File: config.mk
export PLATFORM = asap7
export DESIGN_NAME = scan_cycle_sequencer
export DESIGN_NICKNAME = d
export VERILOG_FILES = /design/src/rtl/scan_cycle_sequencer.sv
export SDC_FILE = /design/constraint.sdc
export NUM_CORES = 1
export LEC_CHECK = 0
export BUFFER_PORTS_ARGS = -buffer_cell BUFx4_ASAP7_75t_R
export CAP_MARGIN = 20
export CORE_MARGIN = 3
export CORE_UTILIZATION = 63
export CORNER = TC
export CTS_BUF_LIST = BUFx16f_ASAP7_75t_R
export DETAILED_ROUTE_END_ITERATION = 10
export GPL_TIMING_DRIVEN = 0
export PLACE_DENSITY = 0.95
export SYNTH_ARGS = -nofsm -noshare
export SYNTH_HDL_FRONTEND = slang
export SYNTH_SLANG_ARGS = --single-unit
File: constraint.sdc
# times in ps, capacitances in fF
create_clock -name clk -period 1134 [get_ports clk]
set_input_delay 226.8 -clock clk [delete_from_list [all_inputs] [get_ports clk]]
set_output_delay 226.8 -clock clk [all_outputs]
set_load 5 [all_outputs]
File: src/rtl/scan_cycle_sequencer.sv
// -----------------------------------------------------------------------------
// scan_cycle_sequencer
// Sequences one PLC scan: latch inputs, restart the EEPROM fetch, gate
// instruction execution, then commit outputs. Scans are started by a periodic
// auto tick or by an external (asynchronous) trigger pin. A watchdog aborts
// runaway programs, and sticky flags report overruns and watchdog aborts.
//
// Ports:
//   clk, rst_n     clock (rising edge) and async active-low reset
//   auto_en        enable periodic auto scans
//   scan_period    clocks between auto ticks; 0 = continuous mode
//   trig_in        raw external scan trigger, asynchronous to clk
//   prog_end       one-cycle pulse: last program instruction executed
//   wdt_limit      max clocks allowed in EXEC; 0 disables the watchdog
//   clear_faults   clears overrun and wdt_fault
//   latch_inputs   one-cycle pulse: capture ui_in
//   restart_read   one-cycle pulse to the EEPROM reader
//   exec_en        high while the executor may run
//   commit         one-cycle pulse: copy output shadow to pins
//   busy           high in any state other than IDLE
//   overrun        sticky: scan request arrived while busy
//   wdt_fault      sticky: watchdog abort occurred
//   scan_count     committed scans, wraps 255 -> 0
// -----------------------------------------------------------------------------
module scan_cycle_sequencer #(
  parameter int unsigned PERIOD_W = 16,
  parameter int unsigned WDT_W    = 16
) (
  input  logic                clk,
  input  logic                rst_n,
  input  logic                auto_en,
  input  logic [PERIOD_W-1:0] scan_period,
  input  logic                trig_in,
  input  logic                prog_end,
  input  logic [WDT_W-1:0]    wdt_limit,
  input  logic                clear_faults,
  output logic                latch_inputs,
  output logic                restart_read,
  output logic                exec_en,
  output logic                commit,
  output logic                busy,
  output logic                overrun,
  output logic                wdt_fault,
  output logic [7:0]          scan_count
);

  localparam int unsigned CNT_W = 8;

  typedef enum logic [2:0] {
    ST_IDLE   = 3'd0,
    ST_LATCH  = 3'd1,
    ST_START  = 3'd2,
    ST_EXEC   = 3'd3,
    ST_COMMIT = 3'd4
  } state_t;

  state_t              r_state;
  state_t              w_state_nxt;
  logic                r_s1;
  logic                r_s2;
  logic                r_s3;
  logic [PERIOD_W-1:0] r_period_cnt;
  logic [WDT_W-1:0]    r_wdt_cnt;
  logic                r_pending;
  logic                r_overrun;
  logic                r_wdt_fault;
  logic [CNT_W-1:0]    r_scan_count;

  logic                w_trig_edge;
  logic                w_auto_tick;
  logic                w_req;
  logic                w_busy;
  logic                w_wdt_expire;
  logic                w_period_zero;
  logic [PERIOD_W-1:0] w_reload;

  // Trigger synchronizer and rising-edge detect
  always_ff @(posedge clk or negedge rst_n) begin
    if (!rst_n) begin
      r_s1 <= 1'b0;
      r_s2 <= 1'b0;
      r_s3 <= 1'b0;
    end else begin
      r_s1 <= trig_in;
      r_s2 <= r_s1;
      r_s3 <= r_s2;
    end
  end

  assign w_trig_edge   = r_s2 & ~r_s3;
  assign w_period_zero = (scan_period == '0);
  assign w_auto_tick   = auto_en & (r_period_cnt == '0);
  assign w_req         = w_trig_edge | w_auto_tick | r_pending;
  assign w_busy        = (r_state != ST_IDLE);
  assign w_wdt_expire  = (wdt_limit != '0) && (r_wdt_cnt == (wdt_limit - WDT_W'(1)));

  // Reloading with period-1 makes consecutive ticks exactly scan_period
  // clocks apart; a zero period keeps the counter at 0 (tick every cycle).
  assign w_reload = w_period_zero ? '0 : (scan_period - PERIOD_W'(1));

  // Auto tick period counter; parked at 0 while disabled so enable ticks at once
  always_ff @(posedge clk or negedge rst_n) begin
    if (!rst_n) begin
      r_period_cnt <= '0;
    end else if (!auto_en) begin
      r_period_cnt <= '0;
    end else if (w_auto_tick) begin
      r_period_cnt <= w_reload;
    end else begin
      r_period_cnt <= r_period_cnt - PERIOD_W'(1);
    end
  end

  // State register
  always_ff @(posedge clk or negedge rst_n) begin
    if (!rst_n) begin
      r_state <= ST_IDLE;
    end else begin
      r_state <= w_state_nxt;
    end
  end

  // Next-state logic; prog_end has priority over watchdog expiry
  always_comb begin
    w_state_nxt = r_state;
    unique case (r_state)
      ST_IDLE:   if (w_req) w_state_nxt = ST_LATCH;
      ST_LATCH:  w_state_nxt = ST_START;
      ST_START:  w_state_nxt = ST_EXEC;
      ST_EXEC: begin
        if (prog_end) begin
          w_state_nxt = ST_COMMIT;
        end else if (w_wdt_expire) begin
          w_state_nxt = ST_IDLE;
        end
      end
      ST_COMMIT: w_state_nxt = ST_IDLE;
      default:   w_state_nxt = ST_IDLE;
    endcase
  end

  // Moore output decode
  always_comb begin
    latch_inputs = 1'b0;
    restart_read = 1'b0;
    exec_en      = 1'b0;
    commit       = 1'b0;
    unique case (r_state)
      ST_LATCH:  latch_inputs = 1'b1;
      ST_START:  restart_read = 1'b1;
      ST_EXEC:   exec_en      = 1'b1;
      ST_COMMIT: commit       = 1'b1;
      default:   ;
    endcase
  end

  // Watchdog counter: cleared when a scan starts, saturating during EXEC
  always_ff @(posedge clk or negedge rst_n) begin
    if (!rst_n) begin
      r_wdt_cnt <= '0;
    end else if (r_state == ST_START) begin
      r_wdt_cnt <= '0;
    end else if ((r_state == ST_EXEC) && (r_wdt_cnt != '1)) begin
      r_wdt_cnt <= r_wdt_cnt + WDT_W'(1);
    end
  end

  // Single-entry pending request; consumed whenever the FSM sits in IDLE
  always_ff @(posedge clk or negedge rst_n) begin
    if (!rst_n) begin
      r_pending <= 1'b0;
    end else if (!w_busy) begin
      r_pending <= 1'b0;
    end else if (w_trig_edge | w_auto_tick) begin
      r_pending <= 1'b1;
    end
  end

  // Sticky fault flags; a set event beats clear_faults in the same cycle.
  // Continuous-mode ticks while busy are expected and do not flag overrun.
  always_ff @(posedge clk or negedge rst_n) begin
    if (!rst_n) begin
      r_overrun   <= 1'b0;
      r_wdt_fault <= 1'b0;
    end else begin
      if (w_busy && (w_trig_edge || (w_auto_tick && !w_period_zero))) begin
        r_overrun <= 1'b1;
      end else if (clear_faults) begin
        r_overrun <= 1'b0;
      end
      if ((r_state == ST_EXEC) && !prog_end && w_wdt_expire) begin
        r_wdt_fault <= 1'b1;
      end else if (clear_faults) begin
        r_wdt_fault <= 1'b0;
      end
    end
  end

  // Completed scan counter
  always_ff @(posedge clk or negedge rst_n) begin
    if (!rst_n) begin
      r_scan_count <= '0;
    end else if (r_state == ST_COMMIT) begin
      r_scan_count <= r_scan_count + CNT_W'(1);
    end
  end

  assign busy       = w_busy;
  assign overrun    = r_overrun;
  assign wdt_fault  = r_wdt_fault;
  assign scan_count = r_scan_count;

endmodule

==> Yosys cells after proc, flatten, opt, wreduce, memory -nomap -nowiden <==
Index checks and enable logic that the tools add are counted.
W data, S select, Z words.
{ "op_classes": {"add_sub_neg": 5, "shift": 0, "reduce_logical": 18, "n_mul": 0, "bitwise_logic": 5, "n_mux": 18, "order_cmp": 0, "n_eq_ne": 9, "div_mod_pow": 0} }
{ "op_table": {"columns": ["op", "n"], "rows": [
  ["$mux W16", 5],
  ["$sub A16 B1 Y16 const B", 3],
  ["$logic_not A16 Y1", 2],
  ["$add A16 B1 Y16 const B", 1],
  ["$eq A16 B16 Y1", 1],
  ["$ne A16 B16 Y1 const B", 1],
  ["$reduce_bool A16 Y1", 1],
  ["$pmux W3 S4", 1],
  ["$mux W1", 9],
  ["$mux W3", 3],
  ["$add A8 B1 Y8 const B", 1],
  ["$eq A3 B2 Y1 const B", 2],
  ["$logic_and A1 B1 Y1", 6],
  ["$reduce_bool A2 Y1", 3],
  ["$eq A3 B1 Y1 const B", 1],
  ["$eq A3 B3 Y1 const B", 1],
  ["$logic_not A3 Y1", 1],
  ["$ne A3 B3 Y1 const B", 1],
  ["$reduce_bool A3 Y1", 1],
  ["$and A1 B1 Y1", 2],
  ["$logic_not A1 Y1", 2],
  ["$ne A2 B1 Y1 const B", 1],
  ["$ne A2 B2 Y1 const B", 1],
  ["$or A1 B1 Y1", 2],
  ["3 further kinds", 3]
]} }
{ "word_totals": {"mem_bits_ro": 0, "memories": 0, "output_inout_bits": 15, "reg_bits": 49, "latchBits": 0, "ramBits": 0, "elab_cells": 65, "in_bits": 38} }

==> Logic depth before layout (Yosys ltp) <==
Gate-level depths: netlist of run 1.
{ "depth": {"word_depth": 6, "depth_mapped": 10, "mapped_depth_nobuf": 7} }

==> Worst setup path after synthesis of run 1 <==
No wires, ideal clock.
{ "synth_timing": {"kind": "input to register", "startpoint": "input wdt_limit[1]", "endpoint": "register r_wdt_fault, in the netlist wdt_fault", "path_buffers": 1, "arrival_time_ps": 516.6, "setup_ps": 22.4, "slack_ps": 595.1, "path_stages": 8, "t_required_ps": 1111.6, "cell_sequence": "BUFx2 -> OR5x1 -> OR4x1 -> XOR2x2 -> AND5x1 -> OR3x1 -> OA211x2 -> AO32x1"} }
{ "synth_via": {"elab_chain_len": 5, "word_cells_on_any_way": 7, "cone_classes": "add/sub: 1; eq/ne: 1; mux: 1; reduce/logical: 4"} }
{ "synth_lines": {"columns": ["element", "line_no", "source"], "rows": [
  ["from (decl)", "35", "input logic [WDT_W-1:0] wdt_limit,"],
  ["$sub A16 B1 Y16", "95", "assign w_wdt_expire = (wdt_limit != '0) && (r_wdt_cnt == (wdt_limit - WDT_W'(1)));"],
  ["$eq A16 B16 Y1", "95", null],
  ["$logic_and A1 B1 Y1 *", "95", null],
  ["$logic_and A1 B1 Y1 *", "191", "if ((r_state == ST_EXEC) && !prog_end && w_wdt_expire) begin"],
  ["$mux W1 / $reduce_bool A2 Y1 (equally long branches)", null, null],
  ["to (signal assigned)", "184", "r_wdt_fault <= 1'b0;"],
  ["to (signal assigned)", "192", "r_wdt_fault <= 1'b1;"],
  ["to (signal assigned)", "194", "r_wdt_fault <= 1'b0;"],
  ["to (decl)", "66", "logic r_wdt_fault;"]
]} }
Mark *: on every way between the ends. The rest lies on a longest branch, timed or not.
A chain may end at the register's enable or synchronous reset.

==> Final worst setup path of run 1 <==
{ "layout_timing": {"startpoint": "input scan_period[3]", "endpoint": "register r_period_cnt[5]"} }
{ "layout_via": {"elab_chain_len": 4, "word_cells_on_any_way": 5, "cone_classes": "add/sub: 1; mux: 3; reduce/logical: 1"} }
{ "layout_lines": {"columns": ["element", "line_no", "source"], "rows": [
  ["from (decl)", "32", "input logic [PERIOD_W-1:0] scan_period,"],
  ["$sub A16 B1 Y16 / $logic_not A16 Y1 (equally long branches)", "99, 91", null],
  ["$mux W16 *", "99", "assign w_reload = w_period_zero ? '0 : (scan_period - PERIOD_W'(1));"],
  ["$mux W16 *", "107", "end else if (w_auto_tick) begin"],
  ["$mux W16 *", "105", "end else if (!auto_en) begin"],
  ["to (signal assigned)", "108", "r_period_cnt <= w_reload;"],
  ["to (signal assigned)", "110", "r_period_cnt <= r_period_cnt - PERIOD_W'(1);"],
  ["to (decl)", "62", "logic [PERIOD_W-1:0] r_period_cnt;"]
]} }
Marked as above.

==> results.sh, run 1 <==
export IMPL_outcome="complete, no violations"
export IMPL_drtPass1Iterations=2
export IMPL_synth_fa_ha_area_share_pct=0
export IMPL_synthArstFlopShare_pct=100
export IMPL_synth_area_leaders="DFFASRHQNx1 37%, XNOR2x2 7.9%, OA21x2 5.6%"
export IMPL_skew_ps=2.95
export IMPL_wire_per_inst_um=1.94
export IMPL_overflow=0
export IMPL_hp_class="flop to flop"
export IMPL_die_w_um=15.0
export IMPL_start_util_pct=65.8
export IMPL_root_buffer="BUFx16f"
export IMPL_cp_arrival_ps=565
export IMPL_synth_main_ff_cell="DFFASRHQNx1"
export IMPL_yosysSeqAreaShare_pct=36.7
export IMPL_routed_wl_mm=1.05
export IMPL_clock_sinks=49
export IMPL_drc=0
export IMPL_cp_start_kind="input port"
export IMPL_fin_util_pct=80.2
export IMPL_cp_required_ps=1169
export IMPL_ys_ff_latch=49
export IMPL_synthCells=374
export IMPL_synth_commonest_cells="49 x DFFASRHQNx1, 31 x INVx1, 29 x AO21x1"
export IMPL_fillerInstances=352
export IMPL_drv_cap=0
export IMPL_multi_input_area_um2=29.3
export IMPL_setup_tns_ps=0
export IMPL_finalCritPeriodShare_pct=46.8
export IMPL_drtIter0Drc=107
export IMPL_ir_worst_vdd_mv=1.94
export IMPL_num_rows=32
export IMPL_relSlewSlack_pct=63.9
export IMPL_coreArea_um2=77.0
export IMPL_post_cts_repair_setup_buffers=0
export IMPL_dp_hpwl_um=833
export IMPL_power_total_uw=286
export IMPL_rsz0062_at_grt="false"
export IMPL_timing_fmax_mhz=1880
export IMPL_clk_pin_slew_ps=12
export IMPL_insertion_delay_ps=42
export IMPL_cts_tree="built"
export IMPL_ff2ff_setup_slack_ps=704
export IMPL_synth_compound_area_share_pct=20.0
export IMPL_cp_end_kind="flop"
export IMPL_die_area_um2=224
export IMPL_io_pins=53
export IMPL_grt_start_max_net_pins=50
export IMPL_post_route_min_period_ps=531
export IMPL_synth_comb_area_leader="simple AND/OR/NAND/NOR gates"
export IMPL_synth_xor_area_share_pct=11.7
export IMPL_grt_pass1_vias=3622
export IMPL_drive_gt1_share_pct=36.7
export IMPL_drv_slew=0
export IMPL_ys_types=33
export IMPL_p_per_area_nw_per_um2=4640
export IMPL_die_y_um=15.0
export IMPL_drt_vias_per_instance=6.92
export IMPL_num_antenna_cells=0
export IMPL_syn_area_um2=50.7
export IMPL_grt_total_usage_pct=5.68
export IMPL_hold_viol=0
export IMPL_cts_buffers=5
export IMPL_worst_slew_pin_slew_ps=115
export IMPL_place_gp_congestion=0.557
export IMPL_ant_nets=0
export IMPL_fin_nets=516
export IMPL_cts_resized_gates=0
export IMPL_hold_buffers=0
export IMPL_whs_ps=48.3
export IMPL_htree_levels=2
export IMPL_synth_most_common_cell="DFFASRHQNx1"
export IMPL_setup_viol=0
export IMPL_yosys_area_top_type_share_pct=36.7
export IMPL_portBuffers=49
export IMPL_regArea_um2=18.6
export IMPL_areaGrowthSynthToFinish_pct=21.8
export IMPL_synth_simple_area_share_pct=26.2
export IMPL_clockBufferDepth=2
export IMPL_syn_avg_cell_area_um2=0.135
export IMPL_vias=3755
export IMPL_grt_pass1_wl_mm=1.72
export IMPL_crit_path_max_fanout=10
export IMPL_leakage_uw=0.0470
export IMPL_yosys_area_top_type="DFFASRHQNx1"
export IMPL_crit_type="input port to flop"
export IMPL_synth_warnings=1
## cell usage in the layout (no fill, tap or decap), drive strengths merged
cell type	n
AO22	1
NAND2	11
NAND3	1
XOR2	12
AOI22	1
OR4	11
AND5	1
OA211	5
OR3	24
AO32	4
OAI22	1
AND3	20
OR2	11
AO221	1
TIEHI	49
CKINVDC	1
OA21	28
NOR2	27
XNOR2	25
INV	33
OR5	5
AO21	29
AND2	19
AOI21	5
AOI211	1
AND4	14
OA33	1
DFFASRHQN	49
BUF	70
OAI21	19
## per-layer routing
layer	track usage, %	vias to the layer above	wire [um]
M7	0	-	0
M6	0	0	0
M5	2.18	2	54
M4	2.23	41	124
M3	12.4	244	557
M2	10.6	2005	315
M1	-	1463	-
## final cells by class
cell class | instances | area share (%)
Multi-Input combinational cell | 277 | 47.6
Inverter | 31 | 2.20
Sequential cell | 49 | 30.1
Clock inverter | 3 | 0.780
Tie cell | 49 | 3.47
Clock buffer | 5 | 2.60
Buffer | 16 | 2.15
Tap cell | 64 | 3.02
Timing Repair Buffer | 49 | 8.10
## per-stage QoR
| step | cells | instance area, um2 | setup WS, ps |
|---|---|---|---|
| CTS | 543 | 61.7 | 601 |
| floorplan | 422 | 52.8 | 595 |
| global route | 543 | 61.7 | 593 |
| global placement | 535 | 59.6 | 564 |
| detailed placement | 535 | 59.6 | 559 |
| finish | 543 | 61.7 | 603 |
## worst max-delay path, stage by stage
cell,delay (ps)
BUFx4,24
OR5x1,59
OR5x1,66
OR3x1,43
OR3x1,36
AND2x2,29
BUFx2,33
AO21x1,27
AND2x2,19
## final timing paths
| check | from | endpoint | cells after the start |
|---|---|---|---|
| min in group asynchronous | rst_n | r_wdt_cnt[2]$_DFFE_PN0P_ | 1 |
| max reg2reg | r_wdt_cnt[2]$_DFFE_PN0P_ | r_wdt_cnt[10]$_DFFE_PN0P_ | 7 |
| min | r_s1$_DFF_PN0_ | r_s2$_DFF_PN0_ | 1 |
| max in group asynchronous | rst_n | r_wdt_cnt[12]$_DFFE_PN0P_ | 1 |
| min reg2reg | r_s1$_DFF_PN0_ | r_s2$_DFF_PN0_ | 1 |
| max | scan_period[3] | r_period_cnt[5]$_DFF_PN0_ | 9 |
## kinds of logic after synthesis
| logic type | count (synthesis) |
|---|---|
| xor gates and xnor gates | 37 |
| and+or+nand+nor | 144 |
| AOI/OAI and AO/OA | 96 |
| other | 1 |
| buffers and inverters | 47 |
| DFF | 49 |
## power breakdown
part | internal [uW] | switching, uW | total (uW) | leakage, uW
combinational | 84.4 | 76.1 | 161 | 0.0366
sequential | 58.7 | 14.1 | 72.8 | 0.00752
clock | 31.9 | 20.9 | 52.8 | 0.00286
total | 175 | 111 | 286 | 0.0470
## registers in the layout, indices dropped and copies added, names as in the netlist, 3 cells and up
register and flops:
r_period_cnt 16, r_state 3, r_wdt_cnt 16, scan_count 8
(Power assumes the default switching activity.)
==> inputs of run 2 (changes only) <==
--- a/config.mk
+++ b/config.mk
@@ -8,12 +8,12 @@
 export BUFFER_PORTS_ARGS = -buffer_cell BUFx4_ASAP7_75t_R
 export CAP_MARGIN = 20
 export CORE_MARGIN = 3
-export CORE_UTILIZATION = 63
+export CORE_UTILIZATION = 53
 export CORNER = TC
 export CTS_BUF_LIST = BUFx16f_ASAP7_75t_R
 export DETAILED_ROUTE_END_ITERATION = 10
 export GPL_TIMING_DRIVEN = 0
-export PLACE_DENSITY = 0.95
+export PLACE_DENSITY = 0.89
 export SYNTH_ARGS = -nofsm -noshare
 export SYNTH_HDL_FRONTEND = slang
 export SYNTH_SLANG_ARGS = --single-unit
==> constraint.sdc (replaced) <==
# times in ps, capacitances in fF
create_clock -name clk -period 460 [get_ports clk]
set_input_delay 92 -clock clk [delete_from_list [all_inputs] [get_ports clk]]
set_output_delay 92 -clock clk [all_outputs]
set_load 5 [all_outputs]
==> results.sh, run 2 (same netlist as run 1, synthesis figures left out) <==
export IMPL_outcome="complete, no violations"
export IMPL_hp_class="flop to flop"
export IMPL_cp_required_ps=484
export IMPL_worst_slew_pin_slew_ps=126
export IMPL_setup_viol=0
export IMPL_setup_tns_ps=0
export IMPL_portBuffers=49
export IMPL_comb_power_share_pct=56.2
export IMPL_num_antenna_cells=0
export IMPL_die_w_um=15.8
export IMPL_crit_path_max_fanout=10
export IMPL_startpoint="r_period_cnt[0]$_DFF_PN0_"
export IMPL_crit_type="flop to flop"
export IMPL_drtPass1Iterations=4
export IMPL_grt_pass1_wl_mm=1.61
export IMPL_final_cell_mix="49 x BUFx4, 49 x DFFASRHQNx1, 49 x TIEHIx1"
export IMPL_insertion_delay_ps=42
export IMPL_start_util_pct=55.1
export IMPL_place_gp_congestion=0.535
export IMPL_p_seq_share_pct=25.4
export IMPL_clk_pin_slew_ps=13
export IMPL_drtIter0Drc=101
export IMPL_routed_wl_mm=1.00
export IMPL_relSlewSlack_pct=60.7
export IMPL_drive_gt1_share_pct=36.7
export IMPL_cts_tree="built"
export IMPL_overflow=0
export IMPL_die_area_um2=249
export IMPL_reg2reg_to="r_period_cnt[11]$_DFF_PN0_"
export IMPL_areaGrowthSynthToFinish_pct=21.7
export IMPL_fillerInstances=468
export IMPL_whs_ps=46.8
export IMPL_endpoint="r_period_cnt[11]$_DFF_PN0_"
export IMPL_worst_slack_ps=37.4
export IMPL_post_route_min_period_ps=423
export IMPL_cp_start_kind="flop"
export IMPL_cts_resized_gates=0
export IMPL_r2r_start="r_period_cnt[0]$_DFF_PN0_"
export IMPL_drt_vias_per_instance=6.75
export IMPL_rsz0062_at_grt="false"
export IMPL_dp_slack_ps=22.3
export IMPL_dp_cells=541
export IMPL_switching_share_pct=38.6
export IMPL_hold_buffers=0
export IMPL_cp_end_kind="flop"
export IMPL_hold_viol=0
export IMPL_ant_nets=0
export IMPL_holdPathStages=1
export IMPL_intPower_uw=431
export IMPL_post_cts_repair_setup_buffers=0
export IMPL_r2r_cells=10
export IMPL_fin_nets=516
export IMPL_coreArea_um2=91.9
export IMPL_wire_per_inst_um=1.83
export IMPL_pwr_share_clk_pct=18.4
export IMPL_leakage_uw=0.0470
export IMPL_final_cell_count_no_fill=549
export IMPL_grt_start_max_net_pins=50
export IMPL_drc=0
export IMPL_drv_cap=0
export IMPL_cp_arrival_ps=446
export IMPL_clock_sinks=49
export IMPL_power_switching_uw=271
export IMPL_die_y_um=15.8
export IMPL_ff2ff_setup_slack_ps=37
export IMPL_cts_buffers=5
export IMPL_num_rows=35
export IMPL_root_buffer="BUFx16f"
export IMPL_clockBufferDepth=2
export IMPL_finalCritPeriodShare_pct=91.9
export IMPL_grt_pass1_vias=3494
export IMPL_p_per_area_nw_per_um2=11400
export IMPL_drv_slew=0
export IMPL_io_pins=53
export IMPL_vias=3706
export IMPL_ir_worst_vdd_mv=4.97
export IMPL_skew_ps=3.17
export IMPL_htree_levels=2
export IMPL_grt_total_usage_pct=4.85
export IMPL_timing_fmax_mhz=2370
export IMPL_dp_hpwl_um=820
## run 2: critical path, cell delays in order, from the launching register on
cell         delay [ps]
DFFASRHQNx1          73
AND4x1               53
AND4x1               34
BUFx2                31
AND4x1               44
AND3x1               27
BUFx2                31
AND2x2               33
BUFx2                35
AO21x1               22
AND2x2               19
## run 2: area by class of cell
type | count | area, um2 | share of cell area (%)
buffer | 16 | 1.33 | 2.15
clock buffer | 5 | 1.60 | 2.60
clock inverter | 3 | 0.262 | 0.426
inverter | 31 | 1.36 | 2.20
multi-input combinational | 277 | 29.3 | 47.6
sequential | 49 | 18.6 | 30.1
tap | 70 | 2.04 | 3.31
tie | 49 | 2.14 | 3.48
timing repair buffer | 49 | 5.00 | 8.11
## run 2: how the worst min path moves through the flow
stage,start,end,slack [ps]
6_report,r_s1$_DFF_PN0_,r_s2$_DFF_PN0_,47
5_1_grt,r_s1$_DFF_PN0_,r_s2$_DFF_PN0_,48
4_1_cts,r_s1$_DFF_PN0_,r_s2$_DFF_PN0_,47
3_5_place_dp,r_s1$_DFF_PN0_,r_s2$_DFF_PN0_,48
3_3_place_gp,r_s1$_DFF_PN0_,r_s2$_DFF_PN0_,48
2_1_floorplan,r_s1$_DFF_PN0_,r_s2$_DFF_PN0_,47
## run 2: power groups by stage
stage          registers [uW]  logic (uW)  clock network [uW]
2_1_floorplan             176         334                   0
3_3_place_gp              179         387                   0
3_5_place_dp              180         393                   0
4_1_cts                   179         395                 130
5_1_grt                   181         412                 133
6_report                  178         395                 129
## run 2: metrics by stage
step                      utilization (%)  cell area [um2]  total power (uW)
after detailed placement             65.1             59.8               573
final                                67.1             61.7               702
after floorplan                         -             52.8               510
after global placement               65.1             59.8               566
after global routing                 67.1             61.7               726
after CTS                            67.1             61.7               704
## run 2: layer usage
layer  routed length [um]  track usage [%]
M2                    317             9.38
M3                    513             10.2
M4                    133             2.37
M5                     39             1.59
M6                      0                0
M7                      0                0
